File: src/rtl/mult_seq_8bits.sv
`default_nettype none
// ============================================================================
// Module   : mult_seq_8bits
// Purpose  : Sequential 8x8 shift-add multiplier, signed or unsigned.
//            Produces a 16-bit product over 8 iterations.
//            START/BUSY/DONE handshake for stalling the CPU pipeline.
// Ports    : CLK        - clock, rising edge
//            RESET      - asynchronous active-low reset
//            START      - multiply request, sampled only when idle
//            OPA, OPB   - multiplicand / multiplier, captured on accept
//            SIGNED_OP  - 1 = two's-complement operands, 0 = unsigned
//            BUSY       - high while iterating
//            DONE       - one-cycle pulse, product valid from this cycle
//            RESULT     - product [7:0] (drives ALU mux in3)
//            RESULT_HI  - product [15:8]
// Revision : 1.0 - initial release
// ============================================================================
module mult_seq_8bits #(
  parameter int WIDTH = 8
) (
  input  logic             CLK,
  input  logic             RESET,
  input  logic             START,
  input  logic [WIDTH-1:0] OPA,
  input  logic [WIDTH-1:0] OPB,
  input  logic             SIGNED_OP,
  output logic             BUSY,
  output logic             DONE,
  output logic [WIDTH-1:0] RESULT,
  output logic [WIDTH-1:0] RESULT_HI
);

  localparam int PW    = 2 * WIDTH;
  localparam int CNT_W = 4;

  typedef enum logic [0:0] {
    S_IDLE = 1'b0,
    S_BUSY = 1'b1
  } state_t;

  state_t           state_q, state_d;
  logic [PW-1:0]    acc_q, acc_d;
  logic [WIDTH-1:0] mcand_q, mcand_d;
  logic [WIDTH-1:0] mplier_q, mplier_d;
  logic [CNT_W-1:0] cnt_q, cnt_d;
  logic             neg_q, neg_d;
  logic             busy_q, busy_d;
  logic             done_q, done_d;
  logic [PW-1:0]    result_q, result_d;

  logic [WIDTH-1:0] opa_mag;
  logic [WIDTH-1:0] opb_mag;
  logic [PW-1:0]    partial;
  logic [PW-1:0]    acc_sum;

  // Magnitudes of the operands. Negating 0x80 yields 0x80, which is the
  // correct unsigned magnitude 128 for -128.
  always_comb begin
    opa_mag = OPA;
    opb_mag = OPB;
    if (SIGNED_OP && OPA[WIDTH-1]) opa_mag = ~OPA + 1'b1;
    if (SIGNED_OP && OPB[WIDTH-1]) opb_mag = ~OPB + 1'b1;
  end

  // Partial product for the current iteration: multiplicand weighted by the
  // iteration index, added only when the current multiplier bit is set.
  always_comb begin
    partial = '0;
    if (mplier_q[0]) partial = {{WIDTH{1'b0}}, mcand_q} << cnt_q;
    acc_sum = acc_q + partial;
  end

  always_comb begin
    state_d  = state_q;
    acc_d    = acc_q;
    mcand_d  = mcand_q;
    mplier_d = mplier_q;
    cnt_d    = cnt_q;
    neg_d    = neg_q;
    busy_d   = busy_q;
    done_d   = 1'b0;
    result_d = result_q;

    case (state_q)
      S_IDLE: begin
        if (START) begin
          mcand_d  = opa_mag;
          mplier_d = opb_mag;
          neg_d    = SIGNED_OP & (OPA[WIDTH-1] ^ OPB[WIDTH-1]);
          acc_d    = '0;
          cnt_d    = '0;
          busy_d   = 1'b1;
          state_d  = S_BUSY;
        end
      end

      S_BUSY: begin
        acc_d    = acc_sum;
        mplier_d = mplier_q >> 1;
        cnt_d    = cnt_q + 1'b1;
        if (cnt_q == CNT_W'(WIDTH - 1)) begin
          result_d = neg_q ? (~acc_sum + 1'b1) : acc_sum;
          done_d   = 1'b1;
          busy_d   = 1'b0;
          state_d  = S_IDLE;
        end
      end

      default: begin
        busy_d  = 1'b0;
        state_d = S_IDLE;
      end
    endcase
  end

  always_ff @(posedge CLK or negedge RESET) begin
    if (!RESET) begin
      state_q  <= S_IDLE;
      acc_q    <= '0;
      mcand_q  <= '0;
      mplier_q <= '0;
      cnt_q    <= '0;
      neg_q    <= 1'b0;
      busy_q   <= 1'b0;
      done_q   <= 1'b0;
      result_q <= '0;
    end else begin
      state_q  <= state_d;
      acc_q    <= acc_d;
      mcand_q  <= mcand_d;
      mplier_q <= mplier_d;
      cnt_q    <= cnt_d;
      neg_q    <= neg_d;
      busy_q   <= busy_d;
      done_q   <= done_d;
      result_q <= result_d;
    end
  end

  assign BUSY      = busy_q;
  assign DONE      = done_q;
  assign RESULT    = result_q[WIDTH-1:0];
  assign RESULT_HI = result_q[PW-1:WIDTH];

endmodule
`default_nettype wire

File: config.mk
export PLATFORM = asap7
export DESIGN_NAME = mult_seq_8bits
export DESIGN_NICKNAME = d
export VERILOG_FILES = /design/src/rtl/mult_seq_8bits.sv
export SDC_FILE = /design/constraint.sdc
export NUM_CORES = 1
export LEC_CHECK = 0
export ABC_CLOCK_PERIOD_IN_PS = 710
export BUFFER_PORTS_ARGS = -buffer_cell BUFx4_ASAP7_75t_R
export CORE_AREA = 1 1 13.7 13.9
export CORNER = TC
export DETAILED_ROUTE_END_ITERATION = 10
export DIE_AREA = 0 0 14.7 14.9
export GPL_ROUTABILITY_DRIVEN = 0
export PLACE_DENSITY_LB_ADDON = 0.3
export SYNTH_ARGS = -nofsm -noshare
export SYNTH_HDL_FRONTEND = slang
export SYNTH_SLANG_ARGS = --single-unit
File: constraint.sdc
# times in ps, capacitances in fF
create_clock -name CLK -period 710 [get_ports CLK]
set_input_delay 71 -clock CLK [delete_from_list [all_inputs] [get_ports CLK]]
set_output_delay 71 -clock CLK [all_outputs]
set_load 2 [all_outputs]
==> out/metrics.csv, run 1 <==
stage,metric,value,unit
power,sequential share of power,24.6,%
floorplan,std cell rows,47,
global_routing,GRT Total Usage,7.94,%
floorplan,initial core utilization,44.5,%
synthesis,synth unique cells,47,
global_routing,M2 usage,17.3,%
layout,Layout area overhead,11.1,%
power,Switch Pwr,378,uW
detailed_routing,wire length on M3,751,um
power,total power,837,uW
floorplan,chip height,14.9,um
worst_setup_path,"Max FO, Critical Path",26,
synthesis,Synth Instances,546,
synthesis,ys flop type,DFFASRHQNx1,
sta,Final setup viols,0,
cts,CTS HTree Levels,2,
detailed_routing,DRT iter0 DRCs,144,
global_routing,first-pass GRT wire length,2290,um
worst_setup_path,Critical Path Start Type,flip-flop,
cts,CTS tree,built,
detailed_routing,"wirelength, routed",1410,um
global_routing,GR peak layer,M2,
sta,RSZ-0062 raised after global routing,no,
floorplan,Die Width,14.7,um
cts,hold_buf cts,0,
worst_setup_path,critical path class,flip-flop to flip-flop,
floorplan,core box area,160,um2
synthesis,synthesis-stage register bit count,56,
synthesis,synthesized area,71.4,um2
floorplan,num ports,38,
global_routing,M3 Use GR,17.2,%
power,Net Sw Frac,45.2,%
cts,CTS root buf,BUFx4,
synthesis,async set-reset flop share out of synthesis,100,%
detailed_routing,WL M2,525,um
layout,share of cells above drive strength 1,35.3,%
power,Cell Pwr Density,10600,mW/mm2
placed_design,hpwl dp,1070,um
synthesis,Synth top area share,29.7,%
layout,number of fill cells,836,
layout,Final #Nets,640,
layout,fin cells,715,
run_status,status,finished clean,
power,combinational share of power,69.1,%
cts,Clock Latency Late Sink,63,ps
sta,Setup Total Neg Slack,0,ps
floorplan,total die area,219,um2
layout,register area,21.2,um2
worst_setup_path,critical path required time,758,ps
detailed_routing,DRC violations left,0,
layout,final design utilization,49.5,%
cts,PostCTS Resize Cnt,0,
placed_design,PortBufs,37,
cts,total CTS buffers,5,
worst_setup_path,CP Capture Type,flip-flop,
sta,Tcrit/Tclk final,83.0,%
detailed_routing,M4 routed WL,105,um
worst_setup_path,Crit path arrival time,637,ps
synthesis,top post-synthesis cells by area,"DFFASRHQNx1 (30%), OA21x2 (6.1%), XNOR2x2 (5.2%), AO21x1 (5.0%), NAND2x1 (4.7%)",
detailed_routing,wire per inst,1.97,um
global_routing,M4 GRT Util,2.13,%
sta,min Tclk post-route,589,ps
hold_path,HP Class,input port to asynchronous set/reset pin,
detailed_routing,total number of vias,5217,
cts,Clock Pin Slew Worst Setup and Hold Paths,33,ps
power,Leak,0.0573,uW
sta,worst slew pin tran,221,ps
placed_design,DP Worst Slack,128,ps
cts,CTS Buffer Depth,2,
power,Clk network pwr share,6.4,%
global_routing,vias in the first global route,4793,
flow_run,# Max-Cap Violations,0,
detailed_routing,drt via density,7.30,
global_routing,total grt overflow,0,
detailed_routing,drt pass-1 iters,4,
power,Internal,459,uW
placed_design,dpl cells,707,
global_routing,largest net degree at the start of global routing,57,
layout,multi-input logic area,45.1,um2
layout,# diodes,0,
power,Peak VDD IR,0.00213,V
cts,clock sinks,56,
sta,final worst slack,121,ps
sta,fmax,1700,MHz
sta,slew margin rel.,30.9,%
synthesis,Syn Area/Cell,0.131,um2
sta,final hold vios,0,
synthesis,post-synthesis sequential area ratio,29.7,%
cts,postcts setup bufs,0,
synthesis,Synth area leader,DFFASRHQNx1,
synthesis,Synth Warn #,1,
detailed_routing,Antenna Nets Post-Route,0,
sta,"Slew Viols, Final",0,
sta,clk_skew,4.83,ps
[cell type report]
class | instances | share of cell area, %
Clock buffer | 6 | 0.901
Tap cell | 94 | 3.46
Clock inverter | 2 | 0.515
Tie cell | 56 | 3.09
Timing Repair Buffer | 42 | 5.31
Multi-Input combinational cell | 405 | 56.9
Inverter | 54 | 3.05
Sequential cell | 56 | 26.8
[placed cells by master (no fill, tap or decap), types with 4 or more instances in the layout]
master and instances:
DFFASRHQNx1 56, TIEHIx1 56, INVx1 51, OA21x2 43, BUFx4 42, AO21x1 41, NAND2x1 38, OR3x1 37
AND3x1 32, OAI21x1 28, OA211x2 26, XNOR2x2 23, AND2x2 23, XOR2x2 20, NOR2x1 12, AND4x1 9
OR2x2 8, AO32x1 7, AOI21x1 6, AO211x2 6, MAJx2 5, AO221x1 5, NOR3x1 5, BUFx3 5
AOI22x1 4
[critical path, cell delays in order, from the launching register on]
cell,delay [ps]
DFFASRHQNx1,96
BUFx3,56
NAND2x1,30
OA21x2,30
AO221x1,31
NAND2x1,18
OR5x1,57
AND2x2,28
XNOR2x2,37
AND4x2,49
AND5x2,47
AND4x1,39
OA21x2,26
OA31x2,26
[sequential cells by signal, summed over array words and instances, names as in the netlist, 4 cells and up]
signal / flops
mplier_q: 8
result_q: 16
acc_q: 16
mcand_q: 8
cnt_q: 4
[logic make-up (layout without fill, tap and decap cells)]
| kind of cell | count (synthesis) | after routing | synth area share [%] |
|---|---|---|---|
| adder cells (fa/ha/maj) | 5 | 5 | 0.919 |
| AO/OA/AOI/OAI | 177 | 177 | 28.7 |
| AND/OR/NAND/NOR | 179 | 179 | 23.7 |
| XOR/XNOR | 44 | 44 | 9.90 |
| other | 1 | 56 | 0.0613 |
| flip-flops | 56 | 56 | 29.7 |
| buffers and inverters | 84 | 104 | 6.98 |
[routing by layer]
metal | part of all wire [%] | vias to the layer above
M7 | 0 | -
M6 | 0 | 0
M5 | 1.8 | 0
M4 | 7.5 | 24
M3 | 53 | 241
M2 | 37 | 2933
M1 | - | 2019
[Yosys cell counts (3+ instances only)]
master and count:
DFFASRHQNx1 56, INVx1 51, OA21x2 43, AO21x1 41, NAND2x1 38, OR3x1 37
AND3x1 32, OAI21x1 28, OA211x2 26, AND2x2 23, XNOR2x2 23, BUFx2 22
XOR2x2 20, NOR2x1 12, AND4x1 9, OR2x2 8, AO32x1 7, AO211x2 6
AOI21x1 6, AO221x1 5, BUFx3 5, MAJx2 5, NOR3x1 5, AOI22x1 4
OR4x1 3, OR5x1 3
[metrics by stage]
step	hold WS (ps)	area, um2
2_1_floorplan	49.8	73.8
3_3_place_gp	56.0	78.2
3_5_place_dp	56.4	78.2
4_1_cts	29.5	79.3
5_1_grt	26.2	79.3
6_report	25.5	79.3
[power groups by stage]
stage	Combinational [uW]	Sequential (uW)	Clock, uW
2_1_floorplan	533	185	0
3_3_place_gp	572	208	0
3_5_place_dp	577	209	0
4_1_cts	578	206	54.3
5_1_grt	604	209	57.3
6_report	578	205	53.5
[final timing paths]
check | from | endpoint | slack, ps | cells after the start
worst min register to register | mplier_q[1] | mplier_q[0] | 55 | 1
max in group asynchronous | RESET | cnt_q[1] | 640 | 1
min in group CLK | OPB[6] | mplier_q[7] | 35 | 3
worst max register to register | cnt_q[1] | result_q[15] | 121 | 13
worst max-delay path | cnt_q[1] | result_q[15] | 121 | 13
worst min-delay path | RESET | result_q[15] | 26 | 1
No activity file was read; power rests on OpenSTA's default activity.
==> run 2: changes to the inputs <==
- ABC_AREA: unset -> 1
- ABC_CLOCK_PERIOD_IN_PS: 710 -> 570
- CORE_AREA: 1 1 13.7 13.9 -> 1 1 13.8 14
- DIE_AREA: 0 0 14.7 14.9 -> 0 0 14.8 15
- clock period: 710 -> 570 ps (I/O delays scaled with it)
==> out/metrics.csv, run 2 <==
stage,metric,value,unit
global_routing,largest net degree at the start of global routing,57,
worst_setup_path,"Max FO, Critical Path",9,
synthesis,Synth top area share,29.4,%
detailed_routing,WL M2,511,um
worst_setup_path,R2R Path End,result_q[13],
power,Leak,0.0562,uW
detailed_routing,M4 routed WL,95,um
synthesis,Synth area leader,DFFASRHQNx1,
power,Peak VDD IR,0.00269,V
sta,fmax,1930,MHz
sta,RSZ-0062 raised after global routing,no,
synthesis,"count leader, synth",INVx1,
cts,total CTS buffers,5,
sta,final hold vios,0,
layout,post-route cell area,80.8,um2
worst_setup_path,CP Capture Type,flip-flop,
synthesis,Synth Instances,579,
worst_setup_path,crit path cell chain,"INVx5, NOR2x2, INVx4, AOI21x1, NAND2x1, OAI21x1, INVx1, OAI21x1, XOR2x2, NOR2x2, NAND2x2, NOR2x2, NAND2x2, OAI21x1, NAND2x2, XOR2x1, AO21x2",
sta,slew margin rel.,40.8,%
layout,most frequent cells in the layout,"INVx1 (97), NOR2x1 (79), DFFASRHQNx1 (56), TIEHIx1 (56), NAND2x1 (50)",
sta,worst hold slack,14.1,ps
detailed_routing,Antenna Nets Post-Route,0,
worst_setup_path,worst reg2reg startpoint,cnt_q[2],
cts,Clock Pin Slew Worst Setup and Hold Paths,31,ps
synthesis,synth unique cells,36,
floorplan,chip height,15,um
worst_setup_path,CP max stage cell,DFFASRHQNx1,
sta,worst slew pin tran,189,ps
worst_setup_path,FF-to-FF path depth,17,
synthesis,ys flop type,DFFASRHQNx1,
layout,register area,21.2,um2
detailed_routing,DRC violations left,0,
cts,CTS HTree Levels,2,
layout,share of cells above drive strength 1,22.9,%
global_routing,total grt overflow,0,
run_status,status,finished clean,
detailed_routing,uppermost layer routed,M5,
floorplan,initial core utilization,44.7,%
floorplan,total die area,222,um2
detailed_routing,wire per inst,1.74,um
synthesis,synthesized area,72.3,um2
detailed_routing,"wirelength, routed",1320,um
placed_design,Area after DPL,80.1,um2
detailed_routing,drt via density,6.46,
flow_run,# Max-Cap Violations,0,
detailed_routing,DRT iter0 DRCs,79,
synthesis,top post-synthesis cells by area,"DFFASRHQNx1 (29%), NOR2x1 (9.6%), XOR2x2 (9.3%), OAI21x1 (7.6%), NAND2x1 (6.1%)",
detailed_routing,drt pass-1 iters,4,
detailed_routing,wire length on M3,695,um
sta,Final setup viols,0,
power,Cell Pwr Density,11100,mW/mm2
layout,# diodes,0,
synthesis,post-synthesis sequential area ratio,29.4,%
worst_setup_path,flop2flop setup slack,52,ps
cts,clock sinks,56,
global_routing,vias in the first global route,4642,
sta,Tcrit/Tclk final,90.9,%
cts,postcts setup bufs,0,
layout,number of fill cells,884,
worst_setup_path,Critical Path Start Type,flip-flop,
global_routing,GRT Total Usage,7.60,%
worst_setup_path,critical path required time,617,ps
placed_design,hpwl dp,1060,um
worst_setup_path,Worst path max stage delay,99,ps
cts,CTS tree,built,
synthesis,synth cell count leaders,"INVx1 (97), NOR2x1 (79), DFFASRHQNx1 (56)",
floorplan,std cell rows,47,
synthesis,Syn Area/Cell,0.125,um2
cts,PostCTS Resize Cnt,0,
layout,Largest regs,"acc_q x16, result_q x16",
sta,Setup Total Neg Slack,0,ps
sta,clk_skew,4.86,ps
sta,min Tclk post-route,518,ps
cts,hold_buf cts,0,
sta,"Slew Viols, Final",0,
hold_path,HP Class,input port to asynchronous set/reset pin,
global_routing,first-pass GRT wire length,2200,um
floorplan,Die Width,14.8,um
synthesis,Synth Warn #,1,
cts,Clock Latency Late Sink,62,ps
placed_design,PortBufs,37,
worst_setup_path,critical path class,flip-flop to flip-flop,
synthesis,async set-reset flop share out of synthesis,100,%
layout,"commonest non-fill, non-tap cell in the layout",INVx1,
cts,CTS root buf,BUFx4,
layout,Layout area overhead,11.9,%
synthesis,synthesis-stage register bit count,56,
detailed_routing,total number of vias,4923,
layout,final design utilization,50.0,%
floorplan,num ports,38,
worst_setup_path,Worst setup startpoint,cnt_q[2],
floorplan,core box area,162,um2
layout,Final #Nets,688,
worst_setup_path,Crit path arrival time,565,ps
cts,CTS Buffer Depth,2,
layout,multi-input logic area,44.7,um2
run 2: cell count changes in the layout (fill, tap and decap cells not counted), moves of 9 or more:
cell and delta:
XOR2x2 +22, NAND2x1 +12, OA21x2 -33, AND4x1 -9
OR3x1 -33, OAI21x1 +19, AO22x1 +12, AND3x1 -26
OA211x2 -26, AOI21x1 +28, NOR2x1 +67, XNOR2x2 -15
INVx1 +46
run 2: kinds of logic (layout without fill, tap and decap cells):
group           Yosys count  in the layout  share of synthesized area, %
other cells               1             56                        0.0605
fa+ha+maj                 2              2                         0.363
xor+xnor                 53             53                          11.8
buf+inv                 120            154                          8.67
compound gates          160            160                          24.7
simple gates            187            187                          25.0
flops                    56             56                          29.4
run 2: worst max-delay path by stage:
stage,end,slack (ps),cells past startpoint
finish,result_q[13],52,17
global route,result_q[13],31,17
CTS,result_q[13],54,17
detailed placement,result_q[14],59,19
global placement,result_q[13],65,17
floorplan,result_q[12],101,16
run 2: per-layer routing:
| layer | global-route usage, % | up-vias |
|---|---|---|
| M1 | - | 1958 |
| M2 | 17.3 | 2732 |
| M3 | 16.1 | 207 |
| M4 | 2.05 | 26 |
| M5 | 1.33 | 0 |
| M6 | 0 | 0 |
| M7 | 0 | - |
run 2: worst max-delay path: cells and delay by family, from the launching register on:
| family | cells | cell delay, ps |
|---|---|---|
| and+or+nand+nor | 7 | 159 |
| AOI/OAI and AO/OA | 5 | 100 |
| DFF | 1 | 99 |
| buffers and inverters | 3 | 73 |
| xor gates and xnor gates | 2 | 68 |
run 2: where the power goes:
| part | internal [uW] | total [uW] | switching, uW | leakage (uW) |
|---|---|---|---|---|
| Sequential | 176 | 224 | 48.5 | 0.00910 |
| Clock | 19.1 | 57.5 | 38.4 | 0.000819 |
| Combinational | 259 | 613 | 353 | 0.0463 |
| Total | 454 | 894 | 440 | 0.0562 |
run 2: area by class of cell:
| type | instances | share of cell area [%] |
|---|---|---|
| inverters | 106 | 6.02 |
| clock inverters | 1 | 0.144 |
| multi-input cells | 402 | 55.3 |
| tie cells | 56 | 3.03 |
| well taps | 94 | 3.39 |
| repair buffers | 41 | 5.10 |
| clock buffers | 6 | 0.721 |
| flip-flops and latches | 56 | 26.3 |
run 2: through the flow:
stage / instances / total power (uW) / setup WS, ps
after floorplan: 634 / 766 / 101
after global placement: 755 / 836 / 64.5
after detailed placement: 755 / 841 / 59.4
after CTS: 762 / 898 / 54.1
after global routing: 762 / 934 / 31.2
final: 762 / 894 / 51.9
==> run 3: changes to the inputs <==
- BUFFER_PORTS_ARGS: -buffer_cell BUFx4_ASAP7_75t_R -> -buffer_cell BUFx2_ASAP7_75t_R
==> out/metrics.csv, run 3 (same netlist as run 2, synthesis figures left out) <==
stage,metric,value,unit
global_routing,GRT Total Usage,7.64,%
sta,fmax,1950,MHz
detailed_routing,DRT iter0 DRCs,59,
worst_setup_path,R2R Path End,result_q[13],
flow_run,# Max-Cap Violations,0,
cts,PostCTS Resize Cnt,0,
sta,worst slew pin tran,193,ps
cts,total CTS buffers,5,
worst_setup_path,Crit path arrival time,561,ps
detailed_routing,drt pass-1 iters,3,
sta,RSZ-0062 raised after global routing,no,
cts,postcts setup bufs,0,
detailed_routing,"wirelength, routed",1310,um
sta,Tcrit/Tclk final,90.1,%
floorplan,chip height,15,um
cts,CTS root buf,BUFx4,
detailed_routing,wire per inst,1.72,um
floorplan,Die Width,14.8,um
worst_setup_path,flop2flop setup slack,56,ps
detailed_routing,WL M2,522,um
cts,Clock Pin Slew Worst Setup and Hold Paths,30,ps
layout,share of cells above drive strength 1,22.9,%
detailed_routing,drt via density,6.39,
sta,worst hold slack,21.1,ps
worst_setup_path,CP Capture Type,flip-flop,
cts,clock sinks,56,
hold_path,hold path start,OPB[7],
worst_setup_path,worst reg2reg startpoint,cnt_q[2],
cts,CTS Buffer Depth,2,
layout,# diodes,0,
run_status,status,finished clean,
floorplan,initial core utilization,44.7,%
sta,Final setup viols,0,
sta,final hold vios,0,
sta,min Tclk post-route,514,ps
worst_setup_path,critical path class,flip-flop to flip-flop,
worst_setup_path,"Max FO, Critical Path",9,
worst_setup_path,critical path required time,617,ps
floorplan,total die area,222,um2
sta,slew margin rel.,39.6,%
detailed_routing,total number of vias,4870,
layout,Largest regs,"acc_q x16, result_q x16",
detailed_routing,M4 routed WL,88,um
layout,most frequent cells in the layout,"INVx1 (97), NOR2x1 (79), DFFASRHQNx1 (56), TIEHIx1 (56), NAND2x1 (50)",
cts,hold_buf cts,0,
floorplan,num ports,38,
layout,number of fill cells,836,
layout,Layout area overhead,10.3,%
sta,"Slew Viols, Final",0,
global_routing,first-pass GRT wire length,2210,um
cts,CTS tree,built,
hold_path,HP Class,input port to flip-flop,
placed_design,Area after DPL,79.2,um2
global_routing,largest net degree at the start of global routing,57,
power,Peak VDD IR,0.00268,V
detailed_routing,Antenna Nets Post-Route,0,
detailed_routing,wire length on M3,673,um
worst_setup_path,Critical Path Start Type,flip-flop,
placed_design,hpwl dp,1050,um
cts,CTS HTree Levels,2,
layout,post-route cell area,79.7,um2
detailed_routing,DRC violations left,0,
layout,Final #Nets,689,
global_routing,vias in the first global route,4694,
floorplan,std cell rows,47,
layout,"commonest non-fill, non-tap cell in the layout",INVx1,
power,Cell Pwr Density,11000,mW/mm2
hold_path,Worst Hold End,mplier_q[7],
power,Leak,0.0541,uW
placed_design,PortBufs,37,
worst_setup_path,FF-to-FF path depth,17,
sta,Setup Total Neg Slack,0,ps
floorplan,core box area,162,um2
sta,clk_skew,4.65,ps
hold_path,hold path cells,2,
global_routing,total grt overflow,0,
cts,Clock Latency Late Sink,61,ps
-- run 3: changes by cell type in the layout (fill, tap and decap cells not counted) --
cell / delta
INVx6: -1
INVx3: +1
BUFx3: +1
BUFx4: -37
BUFx2: +36
-- run 3: worst max path at each step --
stage / startpoint / to / slack (ps) / cells after the start
after floorplan: cnt_q[0] / result_q[12] / 101 / 16
after global placement: cnt_q[2] / result_q[13] / 65 / 17
after detailed placement: cnt_q[0] / result_q[15] / 62 / 19
after CTS: cnt_q[0] / result_q[13] / 57 / 17
after global routing: cnt_q[0] / result_q[13] / 36 / 17
final: cnt_q[2] / result_q[13] / 56 / 17
-- run 3: worst max-delay path: stages, from the launching register on --
cell	delay [ps]
DFFASRHQNx1	99
INVx5	33
NOR2x2	33
INVx4	19
AOI21x1	19
NAND2x1	25
OAI21x1	19
INVx1	20
OAI21x1	20
XOR2x2	43
NOR2x2	17
NAND2x2	19
NOR2x2	19
NAND2x2	19
OAI21x1	19
NAND2x2	26
XOR2x1	24
AO21x2	21
-- run 3: cell type report --
class,instances,area (um2),area share [%]
Tap cell,94,2.74,3.44
Multi-Input combinational cell,402,44.7,56.1
Clock buffer,5,0.510,0.640
Timing Repair Buffer,42,3.13,3.93
Tie cell,56,2.45,3.07
Sequential cell,56,21.2,26.6
Clock inverter,1,0.0729,0.0914
Inverter,106,4.87,6.11
-- run 3: power by group --
group          internal (uW)  total (uW)  switching (uW)  leakage (uW)
sequential               176         224            48.7       0.00910
clock                   16.9        52.4            35.5      0.000674
combinational            249         601             353        0.0443
-- run 3: per-layer routing --
layer | GRT usage (%) | part of all wire, % | vias up
M6 | 0 | 0 | 0
M1 | - | - | 1958
M3 | 16.0 | 51 | 182
M7 | 0 | 0 | -
M4 | 2.30 | 6.7 | 24
M2 | 17.4 | 40 | 2706
M5 | 1.35 | 1.7 | 0
-- run 3: stage by stage --
step           utilization (%)  power (uW)  worst slack (ps)  instances
2_1_floorplan                -         766               101        634
3_3_place_gp              48.9         826              65.2        756
3_5_place_dp              48.9         831              61.7        756
4_1_cts                   49.3         883              56.5        762
5_1_grt                   49.3         920              35.7        762
6_report                  49.3         878              56.5        762
